--- src/rtl/fetch_sequencer.sv ---
// Instruction-fetch sequencer: owns the fetch PC, drives the instruction memory
// address and buffers (pc, instruction) pairs in a small queue drained by decode.
module fetch_sequencer #(
    parameter logic [31:0] RESET_PC = 32'h0000_0000,
    parameter int          QDEPTH   = 2
) (
    input  logic                    clk,
    input  logic                    reset,
    input  logic                    fetch_en,
    output logic [31:0]             imem_pc,
    input  logic [31:0]             imem_instruction,
    input  logic                    redirect_valid,
    input  logic [31:0]             redirect_pc,
    output logic                    out_valid,
    input  logic                    out_ready,
    output logic [31:0]             out_instruction,
    output logic [31:0]             out_pc,
    output logic [$clog2(QDEPTH):0] queue_count
);

    localparam int            PW      = $clog2(QDEPTH);
    localparam int            CW      = PW + 1;
    localparam logic [CW-1:0] DEPTH_C = CW'(QDEPTH);
    localparam logic [CW-1:0] CNT_ONE = CW'(1);
    localparam logic [PW-1:0] PTR_ONE = PW'(1);

    logic [31:0]   fetch_pc_r;
    logic [31:0]   fetch_pc_nxt_s;
    logic [PW-1:0] rd_ptr_r;
    logic [PW-1:0] rd_ptr_nxt_s;
    logic [PW-1:0] wr_ptr_r;
    logic [PW-1:0] wr_ptr_nxt_s;
    logic [CW-1:0] count_r;
    logic [CW-1:0] count_nxt_s;
    logic [31:0]   pc_q_r    [QDEPTH];
    logic [31:0]   instr_q_r [QDEPTH];
    logic          pop_s;
    logic          push_s;
    logic [31:0]   redirect_target_s;

    // Outputs come straight from registers; the head is read from storage.
    assign imem_pc         = fetch_pc_r;
    assign out_valid       = (count_r != {CW{1'b0}});
    assign queue_count     = count_r;
    assign out_instruction = instr_q_r[rd_ptr_r];
    assign out_pc          = pc_q_r[rd_ptr_r];

    // Handshake decode and next-state for fetch PC, pointers and occupancy.
    always_comb begin
        redirect_target_s = redirect_pc & 32'hFFFF_FFFC;
        pop_s             = out_valid & out_ready;
        push_s            = fetch_en & ~redirect_valid & ((count_r < DEPTH_C) | pop_s);
        fetch_pc_nxt_s    = fetch_pc_r;
        rd_ptr_nxt_s      = rd_ptr_r;
        wr_ptr_nxt_s      = wr_ptr_r;
        count_nxt_s       = count_r;

        if (redirect_valid) begin
            // A coincident pop is still a completed transfer; the flush just discards the rest.
            fetch_pc_nxt_s = redirect_target_s;
            rd_ptr_nxt_s   = {PW{1'b0}};
            wr_ptr_nxt_s   = {PW{1'b0}};
            count_nxt_s    = {CW{1'b0}};
        end else begin
            if (push_s) begin
                fetch_pc_nxt_s = fetch_pc_r + 32'd4;
                wr_ptr_nxt_s   = wr_ptr_r + PTR_ONE;
            end else begin
                fetch_pc_nxt_s = fetch_pc_r;
                wr_ptr_nxt_s   = wr_ptr_r;
            end

            if (pop_s) begin
                rd_ptr_nxt_s = rd_ptr_r + PTR_ONE;
            end else begin
                rd_ptr_nxt_s = rd_ptr_r;
            end

            case ({push_s, pop_s})
                2'b10:   count_nxt_s = count_r + CNT_ONE;
                2'b01:   count_nxt_s = count_r - CNT_ONE;
                default: count_nxt_s = count_r;
            endcase
        end
    end

    // Control state: fetch PC, queue pointers and occupancy.
    always_ff @(posedge clk or posedge reset) begin
        if (reset) begin
            fetch_pc_r <= RESET_PC;
            rd_ptr_r   <= {PW{1'b0}};
            wr_ptr_r   <= {PW{1'b0}};
            count_r    <= {CW{1'b0}};
        end else begin
            fetch_pc_r <= fetch_pc_nxt_s;
            rd_ptr_r   <= rd_ptr_nxt_s;
            wr_ptr_r   <= wr_ptr_nxt_s;
            count_r    <= count_nxt_s;
        end
    end

    // Queue storage: captures the fetched word together with its PC.
    always_ff @(posedge clk or posedge reset) begin
        if (reset) begin
            for (int i = 0; i < QDEPTH; i++) begin
                pc_q_r[i]    <= 32'h0000_0000;
                instr_q_r[i] <= 32'h0000_0000;
            end
        end else if (push_s) begin
            pc_q_r[wr_ptr_r]    <= fetch_pc_r;
            instr_q_r[wr_ptr_r] <= imem_instruction;
        end
    end

endmodule

--- config.mk ---
export PLATFORM = ihp-sg13g2
export DESIGN_NAME = fetch_sequencer
export DESIGN_NICKNAME = d
export VERILOG_FILES = /design/src/rtl/fetch_sequencer.sv
export SDC_FILE = /design/constraint.sdc
export NUM_CORES = 1
export LEC_CHECK = 0
export BUFFER_PORTS_ARGS = -buffer_cell sg13g2_buf_2
export CORE_UTILIZATION = 25
export CTS_CLUSTER_SIZE = 4
export DETAILED_ROUTE_END_ITERATION = 12
export GPL_TIMING_DRIVEN = 0
export MAX_ROUTING_LAYER = Metal4
export PLACE_DENSITY = 0.42
export SYNTH_ARGS = -nofsm -noshare
export SYNTH_HDL_FRONTEND = slang
export SYNTH_SLANG_ARGS = --single-unit
--- constraint.sdc ---
create_clock -name clk -period 6.2 [get_ports clk]
set_clock_uncertainty 0.05 [all_clocks]
set_input_delay 0.62 -clock clk [delete_from_list [all_inputs] [get_ports clk]]
set_output_delay 0.62 -clock clk [all_outputs]
set_load 0.03 [all_outputs]
==> results of run 1 <==
## worst min path at each step
stage                from          to
6_report       pc_q_r[20]  pc_q_r[20]
5_1_grt        pc_q_r[24]  pc_q_r[24]
4_1_cts        pc_q_r[20]  pc_q_r[20]
2_1_floorplan  pc_q_r[16]  pc_q_r[16]
3_5_place_dp   pc_q_r[20]  pc_q_r[20]
3_3_place_gp   pc_q_r[24]  pc_q_r[24]
## flip-flops by register name, summed over array words and instances, names as in the netlist
register,count
imem_pc,30
instr_q_r,64
pc_q_r,60
queue_count,2
rd_ptr_r,1
wr_ptr_r,1
## synth_stat cells
cell type	n
tielo	1
a221oi_1	1
dfrbpq_1	158
nor4_1	3
xnor2_1	3
a21o_1	2
buf_8	18
and4_1	4
or2_1	1
nor2_1	10
nor2b_1	20
mux2_2	2
nand3b_1	1
and3_1	5
inv_1	8
nand2_1	37
xor2_1	7
buf_2	12
buf_4	13
nor3_2	1
nor3_1	13
nand4_1	18
nand2b_2	1
and2_1	1
buf_1	19
a22oi_1	9
o21ai_1	37
nand2b_1	3
nand3_1	36
mux2_1	178
or3_1	2
a21oi_1	5
or4_1	9
## routing by layer
layer,vias up,share of wire [%]
Metal5,-,0
Metal1,2966,-
Metal3,61,50
Metal2,2714,49
Metal4,0,1.3
## kinds of logic (layout without fill, tap and decap cells)
| logic type | Yosys count | after routing | share of synthesized area (%) |
|---|---|---|---|
| mux | 180 | 180 | 23.11 |
| simple gates | 165 | 165 | 11.04 |
| flops | 158 | 158 | 54.71 |
| buf+inv | 70 | 346 | 6.387 |
| compound gates | 54 | 54 | 3.666 |
| xor+xnor | 10 | 10 | 1.026 |
| other cells | 1 | 4 | 0.05130 |
## power by group
part	switching (mW)	internal, mW	total, mW
Clock	0.363	0.766	1.13
Sequential	0.0939	1.71	1.80
Combinational	0.319	0.310	0.630
## final cells by class
cell class / instances / area share (%)
flip-flops and latches: 158 / 43.96
multi-input cells: 409 / 31.21
repair buffers: 225 / 10.92
clock buffers: 49 / 8.543
plain buffers: 62 / 4.885
inverters: 8 / 0.2473
tie cells: 4 / 0.1649
clock inverters: 2 / 0.06183
## layout by cell type, fill, tap and decap left out, types with 7 or more instances in the layout
cell type  instances
buf_4             13
nand4_1           18
mux2_1           178
nor2b_1           20
nor2_1            10
nor3_1            13
buf_8             51
buf_1             84
or4_1              9
nand3_1           36
inv_1             10
o21ai_1           37
nand2_1           37
a22oi_1            9
dfrbpq_1         158
xor2_1             7
buf_16            16
buf_2            172
## stage by stage
step                area (µm²)  util, %  cells  total power, mW  hold slack (ns)
floorplan                14170        -    641            2.234           0.2126
finish                   17610    31.62    917            3.561           0.2331
CTS                      17610    31.62    917            3.598           0.2370
global route             17610    31.62    917            3.709           0.2509
global placement         15620    28.05    801            2.465           0.2286
detailed placement       16090    28.90    866            2.453           0.2298
## worst min-delay path: cells and delay by family, from the launching register on
kind	cells	cell delay (ns)
DFF	1	0.17
AOI/OAI and AO/OA	1	0.04
and+or+nand+nor	1	0.04
==> metrics, run 1 <==
Setup Buffers After CTS=0; Worst R2R End=pc_q_r[12]; WL Metal4=between 400 and 500 µm; CP max stage cell=buf_1; grt ovf=0; crit path max fanout=8; layout cell share with drive strength beyond 1=between 20% and 30%; GR Util Metal2=between 10 and 15%; Vias/cell=between 6 and 7; Top Usage Layer GRT=Metal2; failing checks=max-fanout violations; CTS sink count=158; Worst Max-Slew Pin Slew=about 0.32 ns; CP delay by family, top=buffers and inverters; GRT Util Overall=roughly 8.6%; worst-path cell chain=buf_1 -> buf_1 -> buf_1 -> buf_1 -> mux2_1 -> buf_2; FF-to-FF path depth=10; CTS max path bufs=3; clock network latency to the later pin of the worst-skew pair=around 0.37 ns; Cells after Synth=around 640; WP buf/inv=5; post-route ant nets=0; crit path kind=reg -> out; most area-hungry cell type in the Yosys netlist=dfrbpq_1; largest net degree at the start of global routing=17; initial drt markers=between 200 and 250; CP arrival=1.73 ns; P&R area growth vs syn=24.46%; Critical Path Stages=6; Final nets=986; TNS Setup=0 ns; global-route track usage on Metal4=0%; Mapped Avg Cell Area=about 22 µm²; outcome=finished with violations; TritonCTS clock tree=done; core area=55680 µm²; most frequent CP cell=buf_1; final WL=around 35000 µm; Die Y=roughly 270 µm; hold path cells=2; Synth cell types=33; Slew HR=~87%; Die Wd=~270 µm; fin crit period=around 2.4 ns; initial antenna violation count=0; static leakage=around 2500 nW; post-synth top area share=54.71%; Max Cap Violations=0; final setup fails=0; Routed wire per std cell=just under 40 µm; worst setup path start=rd_ptr_r; Synth Register Bits=around 160; number of global-route vias before repair=roughly 6.5k; reg2reg setup slack=between 4 and 5 ns; dpl hpwl=27340 µm; I/O Pins=168; critical path's largest stage delay=about 0.3 ns; worst slack at placement=slightly below 4 ns; Post-CTS Hold Fix Bufs=0; Slew Viols, Final=0; Num CTS Buffers=49; IO buf count=between 150 and 200; Worst EP required=between 5 and 6 ns; Metal3 Use GR=between 10% and 20%; detailed-route via count=between 5k and 6k; wire length on Metal2=between 15000 and 20000 µm; synth warn=1; Setup WS post-layout=3.803 ns; cell area power density=between 200 and 250 nW/µm²; FP Rows=between 60 and 70; hold crit path type=reg -> reg; # DRC=0; Starting Density=around 25%; Well Taps=0; Synth area leaders=dfrbpq_1, mux2_1, buf_8; clk root buf=buf_8; die area=between 70000 and 80000 µm²; Resize count post-CTS=0; max-fanout violation count=1; Reg area=7740 µm²; crit path capture type=primary output; Fmax=between 400 and 500 MHz; CTS HTree Levels=5; sequential share of the synthesized area=54.71%; GPL Wtd Cong=around 0.64; mapped cell area=approximately 14000 µm²; area of the multi-input gates=~5500 µm²; VDD IR max=between 1.5 and 2 mV; clk slew on worst S/H paths=roughly 0.030 ns; Inserted Diodes=0; Worst Setup EP=out_pc[18]; TritonRoute pass-1 iters=4; first-pass GRT wire length=slightly above 50000 µm; filler cell count=approximately 3.6k; Final period util=between 30% and 40%; Final Hold Violating Endpoints=0; DR WL Metal3=between 15000 and 20000 µm; Worst setup SP type=flip-flop; unrepaired setup endpoints after global routing=false; worst reg2reg startpoint=queue_count[1]
Power figures use the tool's default switching activity.
==> run 2: changes to the inputs <==
==> constraint.sdc (replaced) <==
create_clock -name clk -period 2.3 [get_ports clk]
set_clock_uncertainty 0.05 [all_clocks]
set_input_delay 0.23 -clock clk [delete_from_list [all_inputs] [get_ports clk]]
set_output_delay 0.23 -clock clk [all_outputs]
set_load 0.03 [all_outputs]
==> run 2 against run 1 <==
Net effect:
- the run still ends with max-fanout violations unresolved
- critical path type unchanged
- die area is the same
- hold slack lost 0.21 ns
- count of clock-buffer cells in the layout is the same
- non-clock buffer count grew 46
==> metrics, run 2 (synthesis results as in run 1) <==
outcome=finished with violations; failing checks=max-fanout violations; VDD IR max=5.399 mV; post-route ant nets=0; die area=roughly 74000 µm²; clock network latency to the later pin of the worst-skew pair=0.37 ns; Routed wire per std cell=36.97 µm; dpl hpwl=~27000 µm; first-pass GRT wire length=51900 µm; Well Taps=0; initial antenna violation count=0; P&R area growth vs syn=29.72%; FP Rows=62; hold path cells=3; Hold Crit Endpoint=imem_pc[19]; final WL=approximately 36000 µm; Die Y=272.9 µm; Setup Buffers After CTS=0; Slew HR=87.35%; crit path kind=reg -> out; Post-Layout Inst Area=~18000 µm²; crit path capture type=primary output; Vias/cell=~6.2; Fmax=498.3 MHz; filler cell count=3578; worst reg2reg startpoint=queue_count[1]; largest net degree at the start of global routing=17; Worst R2R End=pc_q_r[12]; crit path max fanout=8; Reg with most FFs=instr_q_r; Final Hold Violating Endpoints=0; most frequent CP cell=buf_1; detailed-route via count=roughly 6k; CP max stage cell=buf_1; CTS HTree Levels=5; Inserted Diodes=0; overall power=slightly below 10 mW; commonest non-fill, non-tap cell in the layout=mux2_1; Setup WS post-layout=between 0.2 and 0.3 ns; unrepaired setup endpoints after global routing=false; CTS max path bufs=3; cell area power density=about 530 nW/µm²; worst slack at placement=between 0.3 and 0.4 ns; reg2reg setup slack=slightly below 0.5 ns; initial drt markers=231; CP arrival=around 1.7 ns; clk slew on worst S/H paths=roughly 0.030 ns; Num CTS Buffers=49; max reg flops=64; Max Cap Violations=0; Slew Viols, Final=0; final setup fails=0; FF-to-FF path depth=10; Starting Density=between 20% and 30%; I/O Pins=around 170; IO buf count=between 150 and 200; TritonCTS clock tree=done; TritonRoute pass-1 iters=4; number of global-route vias before repair=just under 7k; CTS sink count=between 150 and 200; worst-path cell chain=buf_1 -> buf_1 -> buf_1 -> buf_1 -> mux2_1 -> buf_2; placed cell area=approximately 16000 µm²; grt ovf=0; Worst setup SP type=flip-flop; static leakage=approximately 2500 nW; Resize count post-CTS=0; GPL Wtd Cong=between 0.6 and 0.7; Final period util=between 80% and 90%; clk root buf=buf_8; most frequent cells in the layout=mux2_1, buf_2, dfrbpq_1; Worst Max-Slew Pin Slew=approximately 0.32 ns; core area=about 56000 µm²; Final nets=about 1.0k; hold crit path type=in -> reg; GRT Util Overall=under 10%; max-fanout violation count=1; Die Wd=272.9 µm; fin crit period=2.007 ns; # DRC=0; hold path start=redirect_pc[19]; critical path's largest stage delay=0.27 ns; TNS Setup=0 ns; Worst EP required=between 2 and 2.5 ns; layout cell share with drive strength beyond 1=26.69%
-- run 2: changes by cell type in the layout (fill, tap and decap cells not counted) --
cell           previous run  this run
dlygate4sd3_1             0        45
buf_1                    84        85
inv_1                    10         9
inv_2                     0         1
-- run 2: timing repair --
item	CTS	global route
hold buffers	44	1
setup endpoints to repair	0	0
endpoints found under the hold margin	76	1
-- run 2: worst max path at each step --
stage	start	slack, ns	depth (start not counted)	to
after floorplan	reset	0.44	1	imem_pc[10]
after global placement	reset	-0.44	2	pc_q_r[38]
after detailed placement	out_ready	0.36	10	pc_q_r[15]
after CTS	rd_ptr_r	0.14	6	out_pc[16]
after global routing	rd_ptr_r	0.07	6	out_pc[16]
final	rd_ptr_r	0.29	6	out_pc[16]
-- run 2: final cells by class --
type	instances	area (µm²)	share of cell area [%]
clock buffers	49	1504	8.197
multi-input cells	409	5496	29.95
tie cells	4	29.03	0.1582
inverters	8	45.36	0.2472
clock inverters	2	10.89	0.05932
repair buffers	271	2665	14.52
flip-flops and latches	158	7740	42.18
plain buffers	62	860.0	4.687
-- run 2: report_power, final --
part / switching, mW / total (mW) / internal [mW]
sequential: 0.258 / 4.86 / 4.60
clock: 0.966 / 3.03 / 2.06
combinational: 0.868 / 1.74 / 0.877
total: 2.09 / 9.63 / 7.54
-- run 2: worst max-delay path, delay by kind of cell, from the launching register on --
kind | cells | cell delay, ns
flip-flops | 1 | 0.17
buffers and inverters | 5 | 0.95
multiplexers | 1 | 0.23
-- run 2: per-layer routing --
metal,up-vias,GRT usage [%],wire length [µm],part of all wire (%)
Metal1,3046,-,-,-
Metal5,-,-,0,0
Metal4,0,0,177,0.50
Metal3,32,11.30,17740,50
Metal2,2898,13.85,17680,50
-- run 2: stage by stage --
stage / utilization (%) / instances / hold slack, ns
floorplan: - / 641 / 0.2126
global placement: 28.05 / 801 / 0.2226
detailed placement: 28.92 / 867 / 0.2286
CTS: 32.93 / 962 / 0.003331
global route: 32.96 / 963 / 0.01330
finish: 32.96 / 963 / 0.02355
==> run 3: changes to the inputs <==
--- a/config.mk
+++ b/config.mk
@@ -12,6 +12,7 @@
 export GPL_TIMING_DRIVEN = 0
 export MAX_ROUTING_LAYER = Metal4
 export PLACE_DENSITY = 0.42
+export REMOVE_ABC_BUFFERS = 1
 export SYNTH_ARGS = -nofsm -noshare
 export SYNTH_HDL_FRONTEND = slang
 export SYNTH_SLANG_ARGS = --single-unit
==> run 3 against run 2 <==
Net effect:
- the flow still finishes with violations (max-fanout violations)
- core utilization is 1.2 points lower
- final cell count is 3.9% lower
- sequential power hardly changed
- largest cell class unchanged
- design area is 3.5% lower
- critical endpoint is now instr_q_r[16]
==> metrics, run 3 (synthesis results as in run 1) <==
outcome=finished with violations; failing checks=max-fanout violations; number of global-route vias before repair=about 6.5k; clk slew on worst S/H paths=0.03 ns; Final Hold Violating Endpoints=0; crit path max fanout=8; Setup Buffers After CTS=0; GPL Wtd Cong=slightly above 0.6; Hold WS=between 0.02 and 0.03 ns; Well Taps=0; clock network latency to the later pin of the worst-skew pair=around 0.38 ns; clk root buf=buf_8; Die Y=between 200 and 300 µm; hold path start=redirect_pc[22]; reg2reg setup slack=~0.53 ns; Top Usage Layer GRT=Metal2; die area=74460 µm²; Slew HR=between 80% and 90%; crit path capture type=flip-flop; worst-path cell chain=buf_2 -> buf_1 -> buf_1 -> buf_1 -> buf_1 -> inv_2 -> nand4_1 -> buf_1 -> buf_2 -> buf_1 -> mux2_1; Reg with most FFs=instr_q_r; TritonRoute pass-1 iters=4; # DRC=0; GR Util Metal2=between 10% and 20%; static leakage=2500 nW; first-pass GRT wire length=between 50000 and 60000 µm; VDD IR max=4.687 mV; Worst R2R End=pc_q_r[39]; initial drt markers=200; core area=~56000 µm²; Hold Crit Endpoint=imem_pc[22]; CP max stage cell=buf_1; Slew Viols, Final=0; filler cell count=around 3.6k; post-route ant nets=0; hold path cells=3; Die Wd=about 270 µm; CTS HTree Levels=5; max reg flops=64; Max Cap Violations=0; FF-to-FF path depth=6; Worst setup SP type=input pin; Worst Max-Slew Pin Slew=approximately 0.37 ns; worst slack at placement=-0.5315 ns; cell area power density=between 500 and 600 nW/µm²; most frequent CP cell=buf_1; Setup WS post-layout=0.2485 ns; I/O Pins=168; Non-Filler Instances=~930; WP buf/inv=9; Worst EP required=2.50 ns; Metal3 Use GR=a little over a tenth; layout cell share with drive strength beyond 1=23.78%; initial antenna violation count=0; CP delay by family, top=buffers and inverters; final WL=34650 µm; CP arrival=~2.3 ns; Routed wire per std cell=37.46 µm; grt ovf=0; Vias/cell=~6.1; P&R area growth vs syn=25.14%; dpl hpwl=between 20000 and 30000 µm; Final period util=89.20%; hold crit path type=in -> reg; fin crit period=just over 2 ns; utilization after layout=31.79%; global-route track usage on Metal4=0%; CTS max path bufs=3; FP Rows=62; unrepaired setup endpoints after global routing=false; GRT Util Overall=between 8 and 9%; worst reg2reg startpoint=queue_count[1]; commonest non-fill, non-tap cell in the layout=mux2_1; placed cell area=roughly 15000 µm²; IO buf count=161; crit path kind=in -> reg; largest net degree at the start of global routing=17; TritonCTS clock tree=done; Num CTS Buffers=49; critical path's largest stage delay=between 0.2 and 0.3 ns; most frequent cells in the layout=mux2_1, buf_2, dfrbpq_1; placed insts=826; TNS Setup=0 ns; Inserted Diodes=0; final setup fails=0; Final nets=slightly below 1k; CTS sink count=between 150 and 200; overall power=9.577 mW; max-fanout violation count=1; Post-Layout Inst Area=roughly 18000 µm²; Starting Density=25.41%; Fmax=~490 MHz; detailed-route via count=around 5.7k
-- run 3: changes by cell type in the layout (fill, tap and decap cells not counted) --
cell and delta:
buf_4 -13, buf_1 -4, buf_8 -18, dlygate4sd3_1 +3, buf_2 -6
-- run 3: layout make-up --
type	count	area [µm²]	share of cell area [%]
flip-flops and latches	158	7740	43.72
clock buffers	49	1504	8.496
repair buffers	295	2878	16.26
tie cells	4	29.03	0.1640
multi-input cells	409	5496	31.04
inverters	8	45.36	0.2562
clock inverters	2	10.89	0.06149
-- run 3: layer usage --
metal,vias to the layer above,wire (µm)
Metal4,0,141
Metal5,-,0
Metal1,2972,-
Metal3,26,17130
Metal2,2656,17370
-- run 3: worst register-to-register path, stage delays in order, from the launching register on --
cell,delay [ns]
dfrbpq_1,0.18
nand2b_2,0.08
nand2_1,0.14
nor3_2,0.24
buf_1,0.36
buf_1,0.37
mux2_1,0.23
-- run 3: repair_timing --
action                                 4_1_cts  5_1_grt
hold buffers                                47        1
gates resized for setup                      4        2
setup endpoints to repair                   28       24
endpoints found under the hold margin       78        1
-- run 3: how the worst max path moves through the flow --
stage / startpoint / end / depth (start not counted)
2_1_floorplan: queue_count[1] / pc_q_r[5] / 3
3_3_place_gp: redirect_valid / pc_q_r[16] / 4
3_5_place_dp: redirect_valid / instr_q_r[10] / 11
4_1_cts: redirect_valid / instr_q_r[31] / 11
5_1_grt: redirect_valid / instr_q_r[28] / 11
6_report: redirect_valid / instr_q_r[16] / 11
-- run 3: power breakdown --
part | switching (mW) | total, mW | internal (mW)
clock network | 0.996 | 3.06 | 2.07
registers | 0.266 | 4.86 | 4.60
logic | 0.825 | 1.65 | 0.823
total | 2.09 | 9.58 | 7.49
